[src/rtl/hazard_unit_mc.sv]
// hazard_unit_mc: forwarding, load-use/branch hazard control and multi-cycle execute hold for a 5-stage RV32I core
module hazard_unit_mc #(
  parameter int REG_AW = 5,
  parameter int MC_LAT = 4,
  parameter int PERF_W = 32
) (
  input  logic              clk,
  input  logic              rst,
  input  logic [REG_AW-1:0] Rs1D,
  input  logic [REG_AW-1:0] Rs2D,
  input  logic [REG_AW-1:0] Rs1E,
  input  logic [REG_AW-1:0] Rs2E,
  input  logic [REG_AW-1:0] RdE,
  input  logic [REG_AW-1:0] RdM,
  input  logic [REG_AW-1:0] RdW,
  input  logic [1:0]        ResultSrcE,
  input  logic              RegWriteM,
  input  logic              RegWriteW,
  input  logic              PCSrcE,
  input  logic              MultiCycleE,
  output logic              StallF,
  output logic              StallD,
  output logic              StallE,
  output logic              FlushD,
  output logic              FlushE,
  output logic              FlushM,
  output logic [1:0]        ForwardAE,
  output logic [1:0]        ForwardBE,
  output logic              McBusy,
  output logic [PERF_W-1:0] StallCnt
);
  localparam int CW = $clog2(MC_LAT + 1);
  localparam logic MC_EN = MC_LAT > 1;
  typedef enum logic {IDLE, BUSY} state_t;
  state_t state;
  logic [CW-1:0] cnt;
  logic lwStall, mcStall;
  // Operand forwarding (Memory beats Writeback), load-use detection and hazard outputs
  always_comb begin
    ForwardAE = (RegWriteM && Rs1E != '0 && Rs1E == RdM) ? 2'b10 :
                (RegWriteW && Rs1E != '0 && Rs1E == RdW) ? 2'b01 : 2'b00;
    ForwardBE = (RegWriteM && Rs2E != '0 && Rs2E == RdM) ? 2'b10 :
                (RegWriteW && Rs2E != '0 && Rs2E == RdW) ? 2'b01 : 2'b00;
    lwStall = (ResultSrcE == 2'b01) && (RdE != '0) && (Rs1D == RdE || Rs2D == RdE);
    mcStall = ~rst && ((state == IDLE && MultiCycleE && MC_EN) || (state == BUSY && cnt > CW'(1)));
    StallF = lwStall | mcStall;
    StallD = StallF;
    StallE = mcStall;
    FlushM = mcStall;
    FlushE = (lwStall | PCSrcE) & ~mcStall;
    FlushD = PCSrcE & ~mcStall;
  end
  // Multi-cycle hold: count down the remaining Execute cycles of the op
  always_ff @(posedge clk or posedge rst) begin
    if (rst) begin
      state <= IDLE;
      cnt <= '0;
      McBusy <= 1'b0;
    end else if (state == IDLE) begin
      if (MultiCycleE && MC_EN) begin
        state <= BUSY;
        cnt <= CW'(MC_LAT - 1);
        McBusy <= 1'b1;
      end
    end else if (cnt > CW'(1)) begin
      cnt <= cnt - CW'(1);
    end else begin
      state <= IDLE;
      cnt <= '0;
      McBusy <= 1'b0;
    end
  end
  // Saturating count of fetch-stall cycles
  always_ff @(posedge clk or posedge rst) begin
    if (rst) StallCnt <= '0;
    else if (StallF && !(&StallCnt)) StallCnt <= StallCnt + PERF_W'(1);
  end
endmodule

[config.mk]
export PLATFORM = asap7
export DESIGN_NAME = hazard_unit_mc
export DESIGN_NICKNAME = d
export VERILOG_FILES = /design/src/rtl/hazard_unit_mc.sv
export SDC_FILE = /design/constraint.sdc
export NUM_CORES = 1
export LEC_CHECK = 0
export ABC_AREA = 1
export BUFFER_PORTS_ARGS = -buffer_cell BUFx2_ASAP7_75t_R
export CAP_MARGIN = 20
export CORE_AREA = 1 1 10.9 11.1
export CORNER = TC
export DETAILED_ROUTE_END_ITERATION = 7
export DIE_AREA = 0 0 11.9 12.1
export GPL_TIMING_DRIVEN = 1
export PLACE_DENSITY = 0.74
export SLEW_MARGIN = 10
export SYNTH_ARGS = -nofsm -noshare
export SYNTH_HDL_FRONTEND = slang
export SYNTH_SLANG_ARGS = --single-unit
[constraint.sdc]
# times in ps, capacitances in fF
create_clock -name clk -period 369 [get_ports clk]
set_clock_uncertainty 15 [all_clocks]
set_input_delay 36.9 -clock clk [delete_from_list [all_inputs] [get_ports clk]]
set_output_delay 36.9 -clock clk [all_outputs]
set_load 2 [all_outputs]
* Word level (Yosys, flattened, before mapping)
Index checks and enable logic that the tools add are counted.
** Word-level totals
- Output and inout port bits :: 43
- Input bits :: 43
- Logic and storage cells :: 58
- Register bits after elaboration :: 37
** Cells by class
- Eq/ne operators :: 8
- $lt $le $gt $ge :: 1
- Reductions and logical operators :: 23
- $add $sub $neg :: 2
- Muxes and demuxes :: 13
- Bitwise operators :: 7
** Operators by type and width (count)
- $add A32 B1 Y32 const B :: 1
- $reduce_and A32 Y1 :: 1
- $eq A5 B5 Y1 :: 6
- $reduce_bool A5 Y1 :: 3
- $logic_and A1 B1 Y1 :: 14
- $mux W3 :: 3
- $mux W1 :: 8
- $mux W2 :: 2
- $gt A3 B1 Y1 const B :: 1
- $not A1 Y1 :: 3
- $sub A3 B1 Y3 const B :: 1
- $and A1 B1 Y1 :: 2
- $eq A2 B1 Y1 const B :: 1
- $logic_or A1 B1 Y1 :: 2
- $ne A2 B2 Y1 const B :: 1
- $or A1 B1 Y1 :: 2
- $reduce_and A2 Y1 :: 1
- $reduce_bool A2 Y1 :: 1
- $logic_not A1 Y1 :: 1

* Depth between registers and ports, before layout
Gate-level depths: netlist (run 1).
- Depth after elaboration :: 6
- Depth in mapped cells :: 10
- Gate-level depth less buffers :: 9

* Worst setup path after synthesis (run 1)
Ideal clock, no wire load.
- Path kind :: input port to output port
- Start point :: in rst
- End point :: out StallF
- Buffers on the path :: 2
- Setup slack :: 14.1 ps
- Arrival :: 303.0 ps
- Data required time :: 317.1 ps
- Cell stages on the path :: 6
- Cell sequence :: INVx1 AND2x4 AOI21x1 BUFx3 INVx1 BUFx2
** Between the ends
- Cells in the longest elaborated chain, start to end :: 3
** Ends and longest elaborated chain
- start, declared :: line 8 : input logic rst,
- $not A1 Y1 :: line 45 : mcStall = ~rst && ((state == IDLE && MultiCycleE && MC_EN) || (state == BUSY && cnt > CW'(1)));
- $logic_and A1 B1 Y1 :: line 45
- net FlushM :: line 26 : output logic FlushM,
- $or A1 B1 Y1 :: line 46 : StallF = lwStall | mcStall;
- end, declared :: line 21 : output logic StallF,
The timed path passes the listed nets, and every way through them passes these cells.

* Worst setup path in the final report (run 1)
- Start point :: reg cnt[1]
- End point :: out FlushE
** Between the ends
- Cells in the longest elaborated chain, start to end :: 6
** Ends and longest elaborated chain
- start, declared :: line 36 : logic [CW-1:0] cnt;
- start signal, assigned :: line 62 : cnt <= CW'(MC_LAT - 1);
- start signal, assigned :: line 66 : cnt <= cnt - CW'(1);
- $gt A3 B1 Y1 :: line 45
- $logic_and A1 B1 Y1 :: line 45
- $logic_or A1 B1 Y1 :: line 45
- $logic_and A1 B1 Y1 :: line 45
- $not A1 Y1 :: line 50 : FlushE = (lwStall | PCSrcE) & ~mcStall;
- $and A1 B1 Y1 :: line 50
- end, declared :: line 25 : output logic FlushE,
Every way passes these cells.

==> metrics.csv, run 1 <==
metric,value,unit
maxSlewViolCount,0,
crit_end,FlushE,
grt_remaining_overflow,0,
initial_core_util,48.4,%
route.detailed.drc,0,
synth_top_cell_area_share,29.5,%
max_slew_margin,62.6,%
synth_warnings,1,
ys_ff_latch,37,
dieHeight,12.1,um
drive_gt1_share,36.1,%
critPathArrivalTime,302,ps
vias,3440,
grt_pass1_vias,3408,
rows,37,
post_dp_cell_area,56.7,um2
grt_max_degree,38,
clockBufferDepth,2,
diodes,0,
leakage,44.6,nW
ant_nets,0,
synth.distinct_cells,33,
tritoncts,done,
grt_pass1_wl,1530,um
finalCriticalPeriod,354,ps
worstReg2RegEnd,StallCnt[23],
drt_iter0_drc,61,
grt_usage,8.04,%
drt_wl_total,916,um
outcome,"finished, final reports clean",
avgSynthCellArea,0.134,um2
worst_pin_slew,120,ps
area_growth_syn_to_layout,21.5,%
peakVddDrop,2.33,mV
yosys-top-cells-area,"DFFASRHQNx1 30%, OAI21x1 17%, XOR2x2 12%",
ys_async_sr_fraction,100,%
io_buffers,85,
cp_max_fo,5,
fin_crit_sh,96.0,%
gp_congestion,0.556,
finalHoldViolCount,0,
dp_hpwl,769,um
final_area,57.8,um2
cts_sinks,37,
max_freq,2820,MHz
clock_latency,56,ps
startpoint,cnt[1],
root_buffer,BUFx2,
h-tree-depth,2,
nets,524,
die_area,144,um2
post_drt_via_cell_ratio,6.19,
ys.flop_type,DFFASRHQNx1,
pin_count,86,
cts_buffers,5,
critPathKind,reg -> out,
start_kind,register,
coreArea,98.2,um2
hp-class,in -> async,
r2r_slack,27,ps
wl_per_cell,1.65,um
path_clk_slew,36,ps
syn_inst,355,
dr.pass1.iters,2,
critPathCaptureType,output pin,
die_w,11.9,um
r2r-start,StallCnt[13],
reg2regPathDepth,8,
ys_seq_area_share,29.5,%
ctsResizeCount,0,
syn_area,47.5,um2
cap_viol_max_count,0,
fin_util,58.8,%
cellPowerDensity,6580,nW/um2
synth.largest_area_cell,DFFASRHQNx1,
finalSetupViolCount,0,
crit_required,317,ps
## synthesized netlist by cell type, types with 2 or more instances
cell type / instances
NOR3x1: 4
BUFx12f: 3
BUFx2: 2
AOI21x1: 7
OR2x2: 2
NAND2x1: 24
XNOR2x2: 12
AND4x1: 7
BUFx3: 6
DFFASRHQNx1: 37
AND2x2: 6
OA211x2: 2
NOR2x2: 6
OR3x1: 4
OAI22x1: 3
INVx1: 54
OAI21x1: 69
NOR2x1: 35
AO21x1: 10
XOR2x2: 35
NAND3x1: 7
AND3x1: 3
NAND2x2: 3
OR4x1: 5
## what timing repair did
item                                    CTS  global route
setup buffers                             0             1
hold endpoints to repair                  3             0
endpoints found under the setup margin    0             1
hold buffers                              1             0
## where the power goes
part           internal (mW)  switching (mW)  total [mW]
logic                 0.0789           0.109       0.188
clock network         0.0377          0.0425      0.0803
registers             0.0967          0.0151       0.112
## sequential cells by signal (all words and copies together), names as in the netlist
signal and cells:
state 1, StallCnt 32, cnt 3, McBusy 1
## per-stage QoR
step                      std cells  setup slack, ps  hold WS [ps]  TNS [ps]  power (mW)
after floorplan                 391             14.1          29.0         0       0.261
after global placement          546             47.7          40.3         0       0.299
after detailed placement        546             41.3          41.5         0       0.301
after CTS                       555             4.52          2.55         0       0.380
after global routing            556           -0.428          3.71    -0.428       0.394
final                           556             14.9          3.04         0       0.380
## how the worst min path moves through the flow
stage / from / to / slack (ps) / cells past startpoint
after global placement: StallCnt[31] / StallCnt[31] / 40 / 1
after floorplan: MultiCycleE / McBusy / 29 / 2
final: rst / cnt[2] / 3 / 3
after detailed placement: StallCnt[31] / StallCnt[31] / 42 / 1
after global routing: MultiCycleE / McBusy / 4 / 4
after CTS: MultiCycleE / McBusy / 3 / 4
## kinds of logic (layout without fill, tap and decap cells)
| group | after synthesis | count (layout) | synth area share [%] |
|---|---|---|---|
| xor+xnor | 47 | 47 | 15.9 |
| other cells | 1 | 37 | 0.0920 |
| flops | 37 | 37 | 29.5 |
| compound gates | 93 | 93 | 22.4 |
| simple gates | 109 | 109 | 23.7 |
| buf+inv | 68 | 159 | 8.50 |
## worst max-delay path: stages (launching register included)
cell and delay [ps]:
DFFASRHQNx1 80, AND3x4 44, NOR2x2 13, AND2x4 25, INVx1 17, AND2x2 25, AO21x1 21, BUFx2 22
## routing by layer
layer	wire length (um)	GRT usage (%)	up-vias
M1	-	-	1355
M2	336	17.1	1879
M3	450	16.6	161
M4	89	3.27	45
M5	39	2.27	0
M6	0	0	0
M7	0	0	-
## area by class of cell
| type | count | area, um2 |
|---|---|---|
| Clock buffer | 7 | 0.773 |
| Timing Repair Buffer | 94 | 7.09 |
| Tie cell | 37 | 1.62 |
| Tap cell | 74 | 2.16 |
| Sequential cell | 37 | 14.0 |
| Clock inverter | 1 | 0.0875 |
| Multi-Input combinational cell | 249 | 29.4 |
| Fill cell | 542 | 40.4 |
| Inverter | 57 | 2.58 |
## cells in the final DEF, fill, tap and decap left out
master and instances:
AO22x1 1, AND3x1 3, AND3x4 1, OA211x2 2
OR2x2 2, NAND2x1 24, OR4x1 5, NOR2x1 35
AND2x4 1, NOR3x1 4, TIEHIx1 37, INVx2 1
NAND2x2 3, AO21x1 10, NOR2x2 6, OR3x1 4
OA21x2 1, DFFASRHQNx1 37, OR5x1 1, AOI21x1 7
NAND3x1 7, BUFx2 91, OAI21x1 69, INVx3 1
BUFx6f 2, AND4x1 7, INVx1 54, INVx4 2
OAI22x1 3, AND2x2 6, BUFx10 2, XNOR2x2 12
BUFx3 6, XOR2x2 35
Note: power is estimated with default switching activity, not from simulation.
==> run 2, diff against run 1 <==
--- a/config.mk
+++ b/config.mk
@@ -13,7 +13,7 @@
 export DETAILED_ROUTE_END_ITERATION = 7
 export DIE_AREA = 0 0 11.9 12.1
 export GPL_TIMING_DRIVEN = 1
-export PLACE_DENSITY = 0.74
+export PLACE_DENSITY = 0.71
 export SLEW_MARGIN = 10
 export SYNTH_ARGS = -nofsm -noshare
 export SYNTH_HDL_FRONTEND = slang
==> metrics.csv, run 2 (synthesis results as in run 1) <==
metric,value,unit
root_buffer,BUFx2,
coreArea,98.2,um2
post_drt_via_cell_ratio,6.05,
outcome,"finished, final reports clean",
final_cell_mix,"94 x BUFx2, 69 x OAI21x1, 53 x INVx1, 37 x DFFASRHQNx1, 37 x TIEHIx1",
area_growth_syn_to_layout,21.4,%
finalSetupTns,0,ps
nets,526,
grt_pass1_vias,3374,
fin_crit_sh,94.2,%
io_buffers,85,
final_common_cell,BUFx2,
fin_util,58.8,%
power,365,uW
placedCellCount,547,
hp-class,in -> async,
initial_core_util,48.4,%
rows,37,
clock_latency,54,ps
tritoncts,done,
finalSetupViolCount,0,
route.detailed.drc,0,
rsz0062_at_grt,false,
die_w,11.9,um
finalHoldViolCount,0,
start_kind,register,
grt_remaining_overflow,0,
critPathCaptureType,output pin,
die_area,144,um2
drt_iter0_drc,16,
worst_pin_slew,124,ps
max_freq,2880,MHz
diodes,0,
final_area,57.7,um2
cts_buffers,5,
gp_congestion,0.547,
peakVddDrop,2.61,mV
maxSlewViolCount,0,
vias,3376,
cellPowerDensity,6320,nW/um2
post_dp_cell_area,56.8,um2
pin_count,86,
wl_m4,93,um
grt_usage,8.02,%
regMostFlops,StallCnt,
grt_max_degree,38,
wl_per_cell,1.65,um
dr.pass1.iters,3,
wirelength_m2,349,um
cp_max_fo,5,
finalCriticalPeriod,348,ps
h-tree-depth,2,
top_regs,"StallCnt: 32 flops, cnt: 3 flops",
max_slew_margin,61.3,%
cts_sinks,37,
leakage,44.4,nW
grt_pass1_wl,1500,um
fin_cells,558,
ant_nets,0,
clockBufferDepth,2,
drive_gt1_share,36.8,%
cap_viol_max_count,0,
path_clk_slew,33,ps
dp_hpwl,759,um
largest_reg_flops,32,
drt_wl_total,923,um
dieHeight,12.1,um
critPathKind,reg -> out,
crit_required,317,ps
critPathArrivalTime,296,ps
m3_length,445,um
-- run 2: where the power goes --
| part | total (mW) | internal [mW] | switching, mW |
|---|---|---|---|
| logic | 0.191 | 0.0814 | 0.110 |
| registers | 0.113 | 0.0969 | 0.0158 |
| clock network | 0.0604 | 0.0217 | 0.0387 |
| total | 0.365 | 0.200 | 0.164 |
-- run 2: per-layer routing --
metal	GRT usage, %	part of all wire, %
M3	15.8	48
M7	0	0
M6	0	0
M5	2.22	3.8
M2	17.8	38
M4	3.56	10
-- run 2: path summary, 6_finish.rpt --
kind	cells past startpoint	startpoint	slack, ps	end
worst max-delay path	8	state	21	FlushE
worst min-delay path	3	rst	5	cnt[2]
worst max register to register	7	StallCnt[0]	39	StallCnt[11]
worst min register to register	1	McBusy	39	McBusy
max in group asynchronous	3	rst	295	StallCnt[17]
min in group clk	4	MultiCycleE	10	cnt[1]
-- run 2: through the flow --
step | worst slack (ps) | hold slack, ps
2_1_floorplan | 14.1 | 29.0
3_3_place_gp | 44.5 | 40.4
3_5_place_dp | 38.9 | 40.5
4_1_cts | 10.3 | 3.85
5_1_grt | 4.41 | 6.05
6_report | 21.5 | 4.68
-- run 2: cell type report --
| cell class | count | area, um2 |
|---|---|---|
| clock buffer | 8 | 0.583 |
| fill | 573 | 40.5 |
| inverter | 57 | 2.60 |
| multi-input combinational | 249 | 29.5 |
| sequential | 37 | 14.0 |
| tap | 74 | 2.16 |
| tie | 37 | 1.62 |
| timing repair buffer | 96 | 7.26 |
-- run 2: repair_timing --
action,in CTS,in global routing
hold buffers,1,0
endpoints found under the setup margin,0,1
endpoints found under the hold margin,2,0
setup buffers,0,2
resized for setup,0,2
-- run 2: worst max-delay path, cell delays in order, from the launching register on --
cell and delay [ps]:
DFFASRHQNx1 74, INVx2 24, AND3x4 35, NOR2x2 12
AND2x4 25, INVx2 12, AND2x2 22, AO21x1 15
BUFx2 21
